`src/rtl/ahb_pkg.sv`:
```
// ahb_pkg
//   Shared AHB definitions used by the arbiter and by any slave model:
//   default bus widths, HTRANS encodings and a small one-hot helper.
package ahb_pkg;

    localparam int AHB_ADDR_W = 8;
    localparam int AHB_DATA_W = 32;

    typedef enum logic [1:0] {
        HTRANS_IDLE   = 2'b00,
        HTRANS_BUSY   = 2'b01,
        HTRANS_NONSEQ = 2'b10,
        HTRANS_SEQ    = 2'b11
    } htrans_e;

    // One-hot encode a requester index (0 -> 2'b01, 1 -> 2'b10).
    function automatic logic [1:0] onehot2(input logic idx);
        return idx ? 2'b10 : 2'b01;
    endfunction

endpackage

```
`src/rtl/ahb_rr_arbiter.sv`:
```
// ahb_rr_arbiter
//   Two-way round-robin grant selection. Purely combinational.
//   Ports:
//     req_i        [1:0] per-requester request
//     last_grant_i       index of the requester granted most recently
//     grant_o      [1:0] one-hot grant (all zero when nobody requests)
module ahb_rr_arbiter
    import ahb_pkg::*;
(
    input  logic [1:0] req_i,
    input  logic       last_grant_i,
    output logic [1:0] grant_o
);

    always_comb begin
        grant_o = 2'b00;
        case (req_i)
            2'b01:   grant_o = 2'b01;
            2'b10:   grant_o = 2'b10;
            // Both asking: hand the bus to whoever did not have it last.
            2'b11:   grant_o = onehot2(~last_grant_i);
            default: grant_o = 2'b00;
        endcase
    end

endmodule

```
`src/rtl/ahb_arbiter.sv`:
```
// ahb_arbiter
//   Funnels two simple request/ack clients onto one AHB master port with
//   round-robin arbitration and a pipelined address/data phase, giving one
//   transfer per cycle when the slave keeps hready high.
//   Ports:
//     hclk, hresetn            clock, asynchronous active-low reset
//     req[1:0]                 requests, held until ack
//     addr0/1, write0/1,       per-requester address, direction (1 = write)
//     wdata0/1                 and write data
//     ack[1:0]                 combinational accept strobe
//     done[1:0]                one-cycle pulse when the data phase completes
//     rdata0/1                 read data, updated with done, held otherwise
//     hselx, hwrite, htrans,   AHB master outputs
//     haddr, hwdata
//     hready, hrdata           AHB slave response
module ahb_arbiter
    import ahb_pkg::*;
#(
    parameter int addrWidth = AHB_ADDR_W,
    parameter int dataWidth = AHB_DATA_W
) (
    input  logic                 hclk,
    input  logic                 hresetn,
    input  logic [1:0]           req,
    input  logic [addrWidth-1:0] addr0,
    input  logic [addrWidth-1:0] addr1,
    input  logic                 write0,
    input  logic                 write1,
    input  logic [dataWidth-1:0] wdata0,
    input  logic [dataWidth-1:0] wdata1,
    output logic [1:0]           ack,
    output logic [1:0]           done,
    output logic [dataWidth-1:0] rdata0,
    output logic [dataWidth-1:0] rdata1,
    output logic                 hselx,
    output logic                 hwrite,
    output logic [1:0]           htrans,
    output logic [addrWidth-1:0] haddr,
    output logic [dataWidth-1:0] hwdata,
    input  logic                 hready,
    input  logic [dataWidth-1:0] hrdata
);

    logic [1:0] grant;

    // Address-phase state (bus outputs double as the address-phase record)
    htrans_e              htrans_q, htrans_d;
    logic                 hselx_q,  hselx_d;
    logic [addrWidth-1:0] haddr_q,  haddr_d;
    logic                 hwrite_q, hwrite_d;
    logic                 ap_id_q,  ap_id_d;
    logic [dataWidth-1:0] ap_wdata_q;

    // Data-phase state
    logic                 dp_vld_q,   dp_vld_d;
    logic                 dp_id_q,    dp_id_d;
    logic                 dp_write_q, dp_write_d;
    logic [dataWidth-1:0] hwdata_q,   hwdata_d;

    // Completion and arbitration history
    logic [1:0]           done_q,   done_d;
    logic [dataWidth-1:0] rdata0_q, rdata0_d;
    logic [dataWidth-1:0] rdata1_q, rdata1_d;
    logic                 last_q,   last_d;

    ahb_rr_arbiter u_rr (
        .req_i        (req),
        .last_grant_i (last_q),
        .grant_o      (grant)
    );

    // A request can only be consumed when the bus is advancing.
    assign ack = grant & {2{hready}};

    always_comb begin
        htrans_d   = htrans_q;
        hselx_d    = hselx_q;
        haddr_d    = haddr_q;
        hwrite_d   = hwrite_q;
        ap_id_d    = ap_id_q;
        dp_vld_d   = dp_vld_q;
        dp_id_d    = dp_id_q;
        dp_write_d = dp_write_q;
        hwdata_d   = hwdata_q;
        done_d     = 2'b00;
        rdata0_d   = rdata0_q;
        rdata1_d   = rdata1_q;
        last_d     = last_q;

        // With hready low every stage simply holds.
        if (hready) begin
            // Retire the data phase
            if (dp_vld_q) begin
                done_d[dp_id_q] = 1'b1;
                if (!dp_write_q) begin
                    if (dp_id_q) rdata1_d = hrdata;
                    else         rdata0_d = hrdata;
                end
            end

            // Advance address phase into data phase
            dp_vld_d = (htrans_q == HTRANS_NONSEQ);
            if (htrans_q == HTRANS_NONSEQ) begin
                dp_id_d    = ap_id_q;
                dp_write_d = hwrite_q;
                hwdata_d   = ap_wdata_q;
            end

            // Launch a new address phase, or go idle keeping haddr/hwrite
            if (|ack) begin
                htrans_d = HTRANS_NONSEQ;
                hselx_d  = 1'b1;
                ap_id_d  = ack[1];
                haddr_d  = ack[1] ? addr1  : addr0;
                hwrite_d = ack[1] ? write1 : write0;
                last_d   = ack[1];
            end else begin
                htrans_d = HTRANS_IDLE;
                hselx_d  = 1'b0;
            end
        end
    end

    always_ff @(posedge hclk or negedge hresetn) begin
        if (!hresetn) begin
            htrans_q   <= HTRANS_IDLE;
            hselx_q    <= 1'b0;
            haddr_q    <= '0;
            hwrite_q   <= 1'b0;
            ap_id_q    <= 1'b0;
            dp_vld_q   <= 1'b0;
            dp_id_q    <= 1'b0;
            dp_write_q <= 1'b0;
            hwdata_q   <= '0;
            done_q     <= 2'b00;
            rdata0_q   <= '0;
            rdata1_q   <= '0;
            last_q     <= 1'b1;  // requester 0 wins the first contention
        end else begin
            htrans_q   <= htrans_d;
            hselx_q    <= hselx_d;
            haddr_q    <= haddr_d;
            hwrite_q   <= hwrite_d;
            ap_id_q    <= ap_id_d;
            dp_vld_q   <= dp_vld_d;
            dp_id_q    <= dp_id_d;
            dp_write_q <= dp_write_d;
            hwdata_q   <= hwdata_d;
            done_q     <= done_d;
            rdata0_q   <= rdata0_d;
            rdata1_q   <= rdata1_d;
            last_q     <= last_d;
        end
    end

    // Write data parked for the address phase; only meaningful while a
    // NONSEQ is outstanding, so it carries no reset.
    always_ff @(posedge hclk) begin
        if (|ack) ap_wdata_q <= ack[1] ? wdata1 : wdata0;
    end

    assign htrans = htrans_q;
    assign hselx  = hselx_q;
    assign haddr  = haddr_q;
    assign hwrite = hwrite_q;
    assign hwdata = hwdata_q;
    assign done   = done_q;
    assign rdata0 = rdata0_q;
    assign rdata1 = rdata1_q;

endmodule
```
`config.mk`:
```
export PLATFORM = asap7
export DESIGN_NAME = ahb_arbiter
export DESIGN_NICKNAME = d
export VERILOG_FILES = /design/src/rtl/ahb_pkg.sv /design/src/rtl/ahb_rr_arbiter.sv /design/src/rtl/ahb_arbiter.sv
export SDC_FILE = /design/constraint.sdc
export NUM_CORES = 1
export LEC_CHECK = 0
export ABC_CLOCK_PERIOD_IN_PS = 980
export BUFFER_PORTS_ARGS = -buffer_cell BUFx2_ASAP7_75t_R
export CAP_MARGIN = 40
export CORE_MARGIN = 1.2
export CORE_UTILIZATION = 30
export CORNER = WC
export CTS_CLUSTER_DIAMETER = 15
export DETAILED_ROUTE_END_ITERATION = 16
export PLACE_DENSITY = 0.56
export REMOVE_ABC_BUFFERS = 1
export SLEW_MARGIN = 20
export SYNTH_ARGS = -nofsm -noshare
export SYNTH_HDL_FRONTEND = slang
export SYNTH_SLANG_ARGS = --single-unit
export TNS_END_PERCENT = 30
```
`constraint.sdc`:
```
# times in ps, capacitances in fF
create_clock -name hclk -period 980 [get_ports hclk]
set_input_delay 49 -clock hclk [delete_from_list [all_inputs] [get_ports hclk]]
set_output_delay 49 -clock hclk [all_outputs]
set_load 10 [all_outputs]
```
==> results.md, run 1 <==
* Pwr/cell area at 4730 nW/um^2
* Mapped Cells at around 760
* Clk sink count at about 150
* Rows at 69
* Inserted Clock Buffers at 17
* Area grow syn2layout at 34.7%
* Io pins at about 230
* Die Width at between 20 and 25 um
* Setup Crit Path Kind: register to output pin
* Fmax at about 1700 MHz
* Worst-margin pin slew at ~240 ps
* Tcrit/Tclk final at 0.602
* Final hold vios at 0
* Vias in the first global route at 8039
* Largest net degree at the start of global routing at 65
* Crit path required time at 931 ps
* Worst path arrival time at ~540 ps
* Core Region at 349 um^2
* WL final at ~3000 um
* Nets@finish at approximately 1300
* Worst Hold Depth at 4
* R2R Path End: dp_write_q
* Antenna Cells at 0
* Count of input and output buffers at roughly 230
* Relative slew slack at 0.259
* Clk_skew at 9.66 ps
* H-Tree Level Count at 4
* Final setup viols at 0
* Commonest non-fill, non-tap cell in the layout: BUFx2
* # Post-CTS Setup Buffers at 0
* Cell Area, Placed at around 130 um^2
* CTS tree: built
* Outcome: complete, no violations
* Yosys Warn Count at 1
* Setup total negative slack at 0 ps
* GRT Resource Usage Total at 0.0777
* DRT Pass-1 Iters at 4
* Final GP Congestion at approximately 0.55
* Worst-path fanout max at 20
* Design area at approximately 140 um^2
* Yosys cell types at 26
* First-pass GRT wire length at 4490 um
* Bufs on Longest Clock Path at 2
* Reg2reg start: hselx
* Clock Latency Late Sink at between 100 and 150 ps
* Hold Crit Start: req[0]
* Initial Utilization at 0.305
* Crit path capture type: output pin
* Die ar. at approximately 450 um^2
* Initial detailed-routing violation count at between 100 and 150
* RSZ-0062 raised after global routing: no
* Total gr overflow at 0
* Final ANT Viol Nets at 0
* Share of layout cells above drive strength 1 at 0.406
* Total of max-cap violations at 0
* FF-to-FF setup slack at about 400 ps
* R2R depth at 4
* Via count at around 9000
* Hold endpoint: last_q
* CP Launch Type: register
* Post-Syn Area at 106 um^2
* Die Y at around 21 um
* Leakage Power at ~1400 nW
* Peak supply drop at about 1.4 mV
* Cts hold-fix bufs at ~120
* Critical Path Start: last_q
* Hold Path Class: input port to register
* Root buf cell: BUFx4
* Syn avg cell area at approximately 0.14 um^2
* Final min period at ~600 ps
* Drt wl/cell at between 2 and 2.5 um
* Residual DRC at 0
* Final Max Slew Viols at 0
* Most frequent cells in the layout: BUFx2 (361), INVx1 (194), DFFASRHQNx1 (113), TIEHIx1 (113), AND3x1 (76)
* HPWL after DPL at 1950 um
* Sequential-to-total area share from yosys stat at 0.490
* Clock slew at reported path FFs at around 24 ps
* Synthesized flop and latch total at 145
* Vias per cell at 6.72
through the flow:
stage,utilization,setup WS (ps),power [mW],hold WS (ps),cells
floorplan,-,227,0.446,6.16,793
global placement,0.363,385,0.520,81.6,1173
detailed placement,0.363,381,0.520,82.6,1173
CTS,0.407,360,0.680,4.51,1329
global route,0.411,363,0.699,2.37,1335
finish,0.411,390,0.679,8.23,1335
worst max-delay path, cell delays in order, from the launching register on:
cell and delay, ps:
DFFASRHQNx1 85, BUFx2 53, BUFx10 52, OAI21x1 27
BUFx2 97, INVx1 31, BUFx2 62
registers in the layout, indices dropped and copies added (netlist names):
name / cells
dp_vld_q: 1
last_q: 1
haddr: 8
dp_write_q: 1
hwdata: 32
ap_id_q: 1
ap_wdata_q: 32
rdata0: 32
hwrite: 1
dp_id_q: 1
hselx: 1
done: 2
rdata1: 32
report_power, final:
group	internal, mW	leakage (nW)	switching [mW]
Clock	0.0874	119	0.0614
Combinational	0.0908	873	0.227
Sequential	0.193	376	0.0183
Total	0.371	1370	0.306
kinds of logic after synthesis:
| family | after synthesis | synth area share |
|---|---|---|
| AO/OA/AOI/OAI | 187 | 0.225 |
| AND/OR/NAND/NOR | 149 | 0.142 |
| flip-flops | 145 | 0.490 |
| other | 2 | 0.000822 |
| buffers and inverters | 273 | 0.142 |
final cells by class:
cell class / instances / area, um^2
clock buffers: 22 / 4.87
clock inverters: 10 / 1.43
fillers: 1807 / 206
inverters: 198 / 8.75
multi-input cells: 336 / 39.0
flip-flops and latches: 145 / 52.2
well taps: 138 / 4.02
tie cells: 114 / 4.99
repair buffers: 372 / 28.1
Yosys cell counts:
cell / number / area [um^2]
AND3x1: 76 / 6.65
AND5x1: 64 / 7.46
TIELOx1: 1 / 0.0437
NAND2x2: 1 / 0.146
TIEHIx1: 1 / 0.0437
NAND2x1: 3 / 0.262
OAI21x1: 3 / 0.350
OR2x2: 2 / 0.175
AOI221x1: 41 / 8.37
OR4x1: 1 / 0.102
BUFx3: 12 / 1.05
DFFHQNx1: 32 / 9.33
OA21x2: 3 / 0.306
INVx1: 195 / 8.53
OR4x2: 1 / 0.117
AO21x2: 29 / 2.96
BUFx6f: 10 / 1.46
DFFASRHQNx1: 113 / 42.8
AO21x1: 35 / 3.06
BUFx2: 52 / 3.79
BUFx4f: 1 / 0.117
INVx4: 1 / 0.0875
INVx2: 2 / 0.117
AND2x4: 1 / 0.146
AOI21x1: 35 / 4.08
OA211x2: 41 / 4.78
worst max path at each step:
stage,end,slack [ps],depth (start not counted)
4_1_cts,ack[1],360,5
3_3_place_gp,dp_write_q,385,4
5_1_grt,dp_write_q,363,4
3_5_place_dp,dp_write_q,381,4
6_report,ack[1],390,6
2_1_floorplan,ack[1],227,2
routing by layer:
layer  up-vias  wire [um]  track usage  part of all wire
M1        3328          -            -                 -
M2        4954       1230        0.187              0.41
M3         597       1300        0.141              0.44
M4          95        373       0.0385              0.13
M5           0         66       0.0156             0.022
M6           0          0            0                 0
M7           -          0            0                 0
Note: power is estimated with default switching activity, not from simulation.
==> run 2: changes to the inputs <==
- ABC_CLOCK_PERIOD_IN_PS: 980 -> 570
- clock period: 980 -> 570 ps (I/O delays scaled with it)
==> results.md, run 2 (synthesis gave the netlist of run 1 again) <==
* Outcome: complete, no violations
* Worst setup path endpoint: hselx
* Area occupied by registers at 52.2 um^2
* Peak supply drop at about 2.2 mV
* Die ar. at ~450 um^2
* Fmax at 2030 MHz
* R2R Path End: rdata0[22]
* Design area at ~150 um^2
* Initial detailed-routing violation count at between 150 and 200
* Hold WS at a little under 9 ps
* Share of layout cells above drive strength 1 at 0.458
* Final min period at approximately 490 ps
* Global-route M2 utilization at 0.197
* Clk sink count at roughly 150
* WL final at about 3100 um
* Final hold vios at 0
* Commonest non-fill, non-tap cell in the layout: BUFx2
* Total of max-cap violations at 0
* Die Width at around 21 um
* Rows at between 60 and 70
* Die Y at 21.2 um
* Hold Path Class: input port to register
* GR Util M3 at 0.154
* Critical Path Start: hselx
* RSZ-0062 raised after global routing: no
* Routing usage on M4 at 0.0355
* Drt wl/cell at 2.13 um
* Worst path arrival time at 464 ps
* Root buf cell: BUFx4
* Worst-path fanout max at 24
* Final GP Congestion at 0.557
* Clock Latency Late Sink at between 100 and 150 ps
* DRT Pass-1 Iters at 4
* Cell Area, Placed at 127 um^2
* Setup Crit Path Kind: register to output pin
* CP max-delay cell: DFFASRHQNx1
* Non-Filler Instances at 1451
* Final Max Slew Viols at 0
* Number of fill cells at 1837
* Crit path capture type: output pin
* GRT Resource Usage Total at 0.0822
* First-pass GRT wire length at ~4800 um
* Vias per cell at between 6 and 7
* Count of input and output buffers at roughly 230
* Pre-CTS WS at about 110 ps
* Final ANT Viol Nets at 0
* CP Depth at 3
* Final WS setup at ~77 ps
* Io pins at ~230
* Core Region at 349 um^2
* Initial Utilization at 0.305
* Worst path cell trace: INVx2 > BUFx3 > BUFx2
* Antenna Cells at 0
* Multi-input logic area at between 30 and 40 um^2
* Area grow syn2layout at 41.7%
* FF-to-FF setup slack at roughly 160 ps
* CTS tree: built
* Reg2reg start: dp_id_q
* CP Launch Type: register
* CP peak stage delay at about 110 ps
* Final setup viols at 0
* HPWL after DPL at 1980 um
* Residual DRC at 0
* Tcrit/Tclk final at 0.864
* Total gr overflow at 0
* Crit path required time at between 500 and 600 ps
* Most frequent cells in the layout: BUFx2 (476), INVx1 (194), DFFASRHQNx1 (113), TIEHIx1 (113), AND3x1 (76)
* Vias in the first global route at 8743
* Relative slew slack at 0.262
* Inserted Clock Buffers at 17
* Bufs on Longest Clock Path at 2
* Leakage Power at approximately 1500 nW
* Clock slew at reported path FFs at 23 ps
* Via count at about 9500
* Placed Instances at about 1200
* R2R depth at 3
* Largest net degree at the start of global routing at 65
* Clk_skew at around 8.8 ps
* Nets@finish at between 1000 and 1500
* H-Tree Level Count at 4
* CP top delay family: buffers and inverters
* Layer with the highest usage: M2
* CP bufs+invs at 3
* Pwr/cell area at between 7000 and 8000 nW/um^2
* Hold Crit Start: req[0]
* Worst-margin pin slew at ~240 ps
[run 2: changes by cell type in the layout (fill, tap and decap cells not counted)]
| cell | change |
|---|---|
| CKINVDCx6p67 | -1 |
| INVx6 | -2 |
| BUFx10 | -2 |
| BUFx8 | +1 |
| BUFx3 | +2 |
| BUFx24 | -3 |
| BUFx12f | +2 |
| INVx4 | +2 |
| INVx5 | +1 |
| BUFx4f | -1 |
| BUFx2 | +115 |
| INVx3 | -1 |
| BUFx6f | +2 |
| BUFx5 | +1 |
[run 2: power by group]
| group | total [mW] | switching (mW) | internal (mW) |
|---|---|---|---|
| clock | 0.227 | 0.0993 | 0.128 |
| combinational | 0.555 | 0.392 | 0.162 |
| sequential | 0.363 | 0.0316 | 0.331 |
[run 2: per-stage QoR]
stage | TNS [ps] | util | total power [mW]
detailed placement | 0 | 0.364 | 0.895
finish | 0 | 0.432 | 1.15
CTS | 0 | 0.430 | 1.15
floorplan | -2468 | - | 0.767
global route | 0 | 0.432 | 1.18
global placement | 0 | 0.364 | 0.894
[run 2: layout make-up]
type                            count  area share
Clock buffer                       23      0.0285
Tap cell                          138      0.0267
Inverter                          198      0.0580
Tie cell                          114      0.0331
Timing Repair Buffer              488       0.242
Multi-Input combinational cell    336       0.259
Clock inverter                      9     0.00696
Sequential cell                   145       0.346
[run 2: how the worst min path moves through the flow]
stage	to	depth (start not counted)
2_1_floorplan	last_q	0
3_3_place_gp	rdata1[27]	1
3_5_place_dp	rdata0[3]	1
4_1_cts	hwdata[9]	3
5_1_grt	last_q	5
6_report	last_q	5
[run 2: worst register-to-register path, stage by stage, from the launching register on]
cell         delay (ps)
DFFASRHQNx1         118
INVx4                64
OR4x2               127
AO21x2               70
[run 2: metal layers]
| layer | vias to the layer above | wire length [um] |
|---|---|---|
| M1 | 3560 | - |
| M2 | 5164 | 1240 |
| M3 | 695 | 1400 |
| M4 | 91 | 378 |
| M5 | 0 | 70 |
| M6 | 0 | 0 |
| M7 | - | 0 |
[run 2: timing repair]
item / CTS / global route
setup buffers: 0 / 0
hold buffers: 240 / 1
hold endpoints to repair: 170 / 2
==> run 3: changes to the inputs <==
==> constraint.sdc (replaced) <==
# times in ps, capacitances in fF
create_clock -name hclk -period 570 [get_ports hclk]
set_input_delay 28.5 -clock hclk [delete_from_list [all_inputs] [get_ports hclk]]
set_output_delay 28.5 -clock hclk [all_outputs]
set_load 5 [all_outputs]
==> results.md, run 3 (synthesis gave the netlist of run 1 again) <==
* Outcome: complete, no violations
* Number of fill cells at around 1800
* Final ANT Viol Nets at 0
* Total gr overflow at 0
* Die Width at between 20 and 25 um
* Final min period at between 500 and 600 ps
* Final Max Slew Viols at 0
* Die ar. at approximately 450 um^2
* CP most frequent cell: BUFx2
* Io pins at roughly 230
* Most frequent cells in the layout: BUFx2 (474), INVx1 (194), DFFASRHQNx1 (113), TIEHIx1 (113), AND3x1 (76)
* Residual DRC at 0
* First-pass GRT wire length at between 4000 and 5000 um
* Relative slew slack at 0.259
* Psw at about 400 uW
* Tcrit/Tclk final at 0.891
* Worst path arrival time at 479 ps
* CP Launch Type: register
* Seq pwr share at 0.351
* Drt wl/cell at around 2.1 um
* Die Y at between 20 and 25 um
* Clk pwr share at 0.241
* Initial detailed-routing violation count at between 150 and 200
* Vias in the first global route at slightly below 9000
* Clock Latency Late Sink at 124 ps
* Sw Ratio at 0.379
* Hold Crit Start: wdata0[19]
* Inserted Clock Buffers at 17
* Layer with the highest usage: M2
* R2R Path End: rdata0[7]
* Clock slew at reported path FFs at 23 ps
* Hold Path Class: input port to register
* Hold WS at 4.92 ps
* CP peak stage delay at ~110 ps
* Cts hold-fix bufs at 238
* DRT Pass-1 Iters at 4
* Nets@finish at 1416
* Hold endpoint: ap_wdata_q[19]
* CTS tree: built
* Global-route M2 utilization at 0.195
* Area grow syn2layout at 41.5%
* HPWL after DPL at approximately 2000 um
* Pwr/cell area at about 7000 nW/um^2
* Routing usage on M4 at 0.0347
* Antenna Cells at 0
* GR Util M3 at 0.153
* Rows at between 60 and 70
* CP max-delay cell: DFFASRHQNx1
* # Post-CTS Setup Buffers at 0
* Crit path capture type: output pin
* CP top delay family: buffers and inverters
* Count of input and output buffers at 229
* Clk_skew at about 8.0 ps
* Worst Hold Depth at 5
* GRT Resource Usage Total at 0.0810
* Int Power at about 640 uW
* Final hold vios at 0
* Worst path cell trace: INVx2 > BUFx2 > BUFx2
* Crit path required time at approximately 540 ps
* H-Tree Level Count at 4
* Setup total negative slack at 0 ps
* Fmax at 1970 MHz
* Clk sink count at approximately 150
* Vias per cell at roughly 6.5
* Initial Utilization at 0.305
* Root buf cell: BUFx4
* Worst-path fanout max at 25
* WL final at around 3100 um
* Core Region at roughly 350 um^2
* Via count at around 9500
* Peak supply drop at 2.20 mV
* CP bufs+invs at 3
* Largest net degree at the start of global routing at 68
* Reg2reg start: dp_id_q
* Share of layout cells above drive strength 1 at 0.457
* Setup Crit Path Kind: register to output pin
* Commonest non-fill, non-tap cell in the layout: BUFx2
* RSZ-0062 raised after global routing: no
* Final GP Congestion at approximately 0.56
* FF-to-FF setup slack at ~160 ps
* Placed Instances at 1178
* Final setup viols at 0
* Non-Filler Instances at between 1000 and 1500
* Leakage Power at between 1000 and 1500 nW
* Total of max-cap violations at 0
* Bufs on Longest Clock Path at 2
* Combinational share of power at 0.407
* R2R depth at 3
* Worst-margin pin slew at between 200 and 250 ps
run 3: changes by cell type in the layout (fill, tap and decap cells not counted), sizes merged:
cell | previous run | this run
CKINVDC | 1 | 0
BUF | 511 | 508
run 3: layer usage:
layer	wire [um]	vias up
M6	0	0
M7	0	-
M5	65	0
M2	1240	5134
M1	-	3553
M3	1390	681
M4	369	89
run 3: power groups by stage:
stage               Combinational, mW  Clock (mW)  Sequential, mW
detailed placement              0.394           0           0.369
global route                    0.442       0.260           0.368
CTS                             0.424       0.252           0.364
global placement                0.392           0           0.369
floorplan                       0.259           0           0.374
finish                          0.422       0.250           0.364
run 3: per-stage QoR:
step / worst slack (ps) / power (mW) / instance area (um^2) / utilization
4_1_cts: 53.0 / 1.04 / 151 / 0.431
3_3_place_gp: 165 / 0.761 / 127 / 0.365
6_report: 62.4 / 1.04 / 151 / 0.431
5_1_grt: 36.7 / 1.07 / 151 / 0.431
3_5_place_dp: 161 / 0.763 / 127 / 0.365
2_1_floorplan: -103 / 0.633 / 105 / -
run 3: worst min-delay path, stage by stage:
cell      delay (ps)
BUFx2             19
INVx1             11
AND3x1            24
AOI221x1          15
BUFx2             26
run 3: worst max path at each step:
stage / cells past startpoint / from / to
finish: 3 / hselx / hselx
global route: 3 / hselx / hselx
CTS: 3 / hselx / htrans[1]
detailed placement: 3 / dp_id_q / rdata0[27]
global placement: 3 / dp_id_q / rdata0[14]
floorplan: 2 / last_q / ack[1]
run 3: final cells by class:
class / instances / area, um^2 / area share
Clock inverter: 8 / 0.744 / 0.00494
Multi-Input combinational cell: 336 / 39.0 / 0.259
Timing Repair Buffer: 485 / 35.9 / 0.239
Tie cell: 114 / 4.99 / 0.0331
Tap cell: 138 / 4.02 / 0.0267
Sequential cell: 145 / 52.2 / 0.347
Clock buffer: 23 / 4.96 / 0.0329
Inverter: 198 / 8.75 / 0.0581
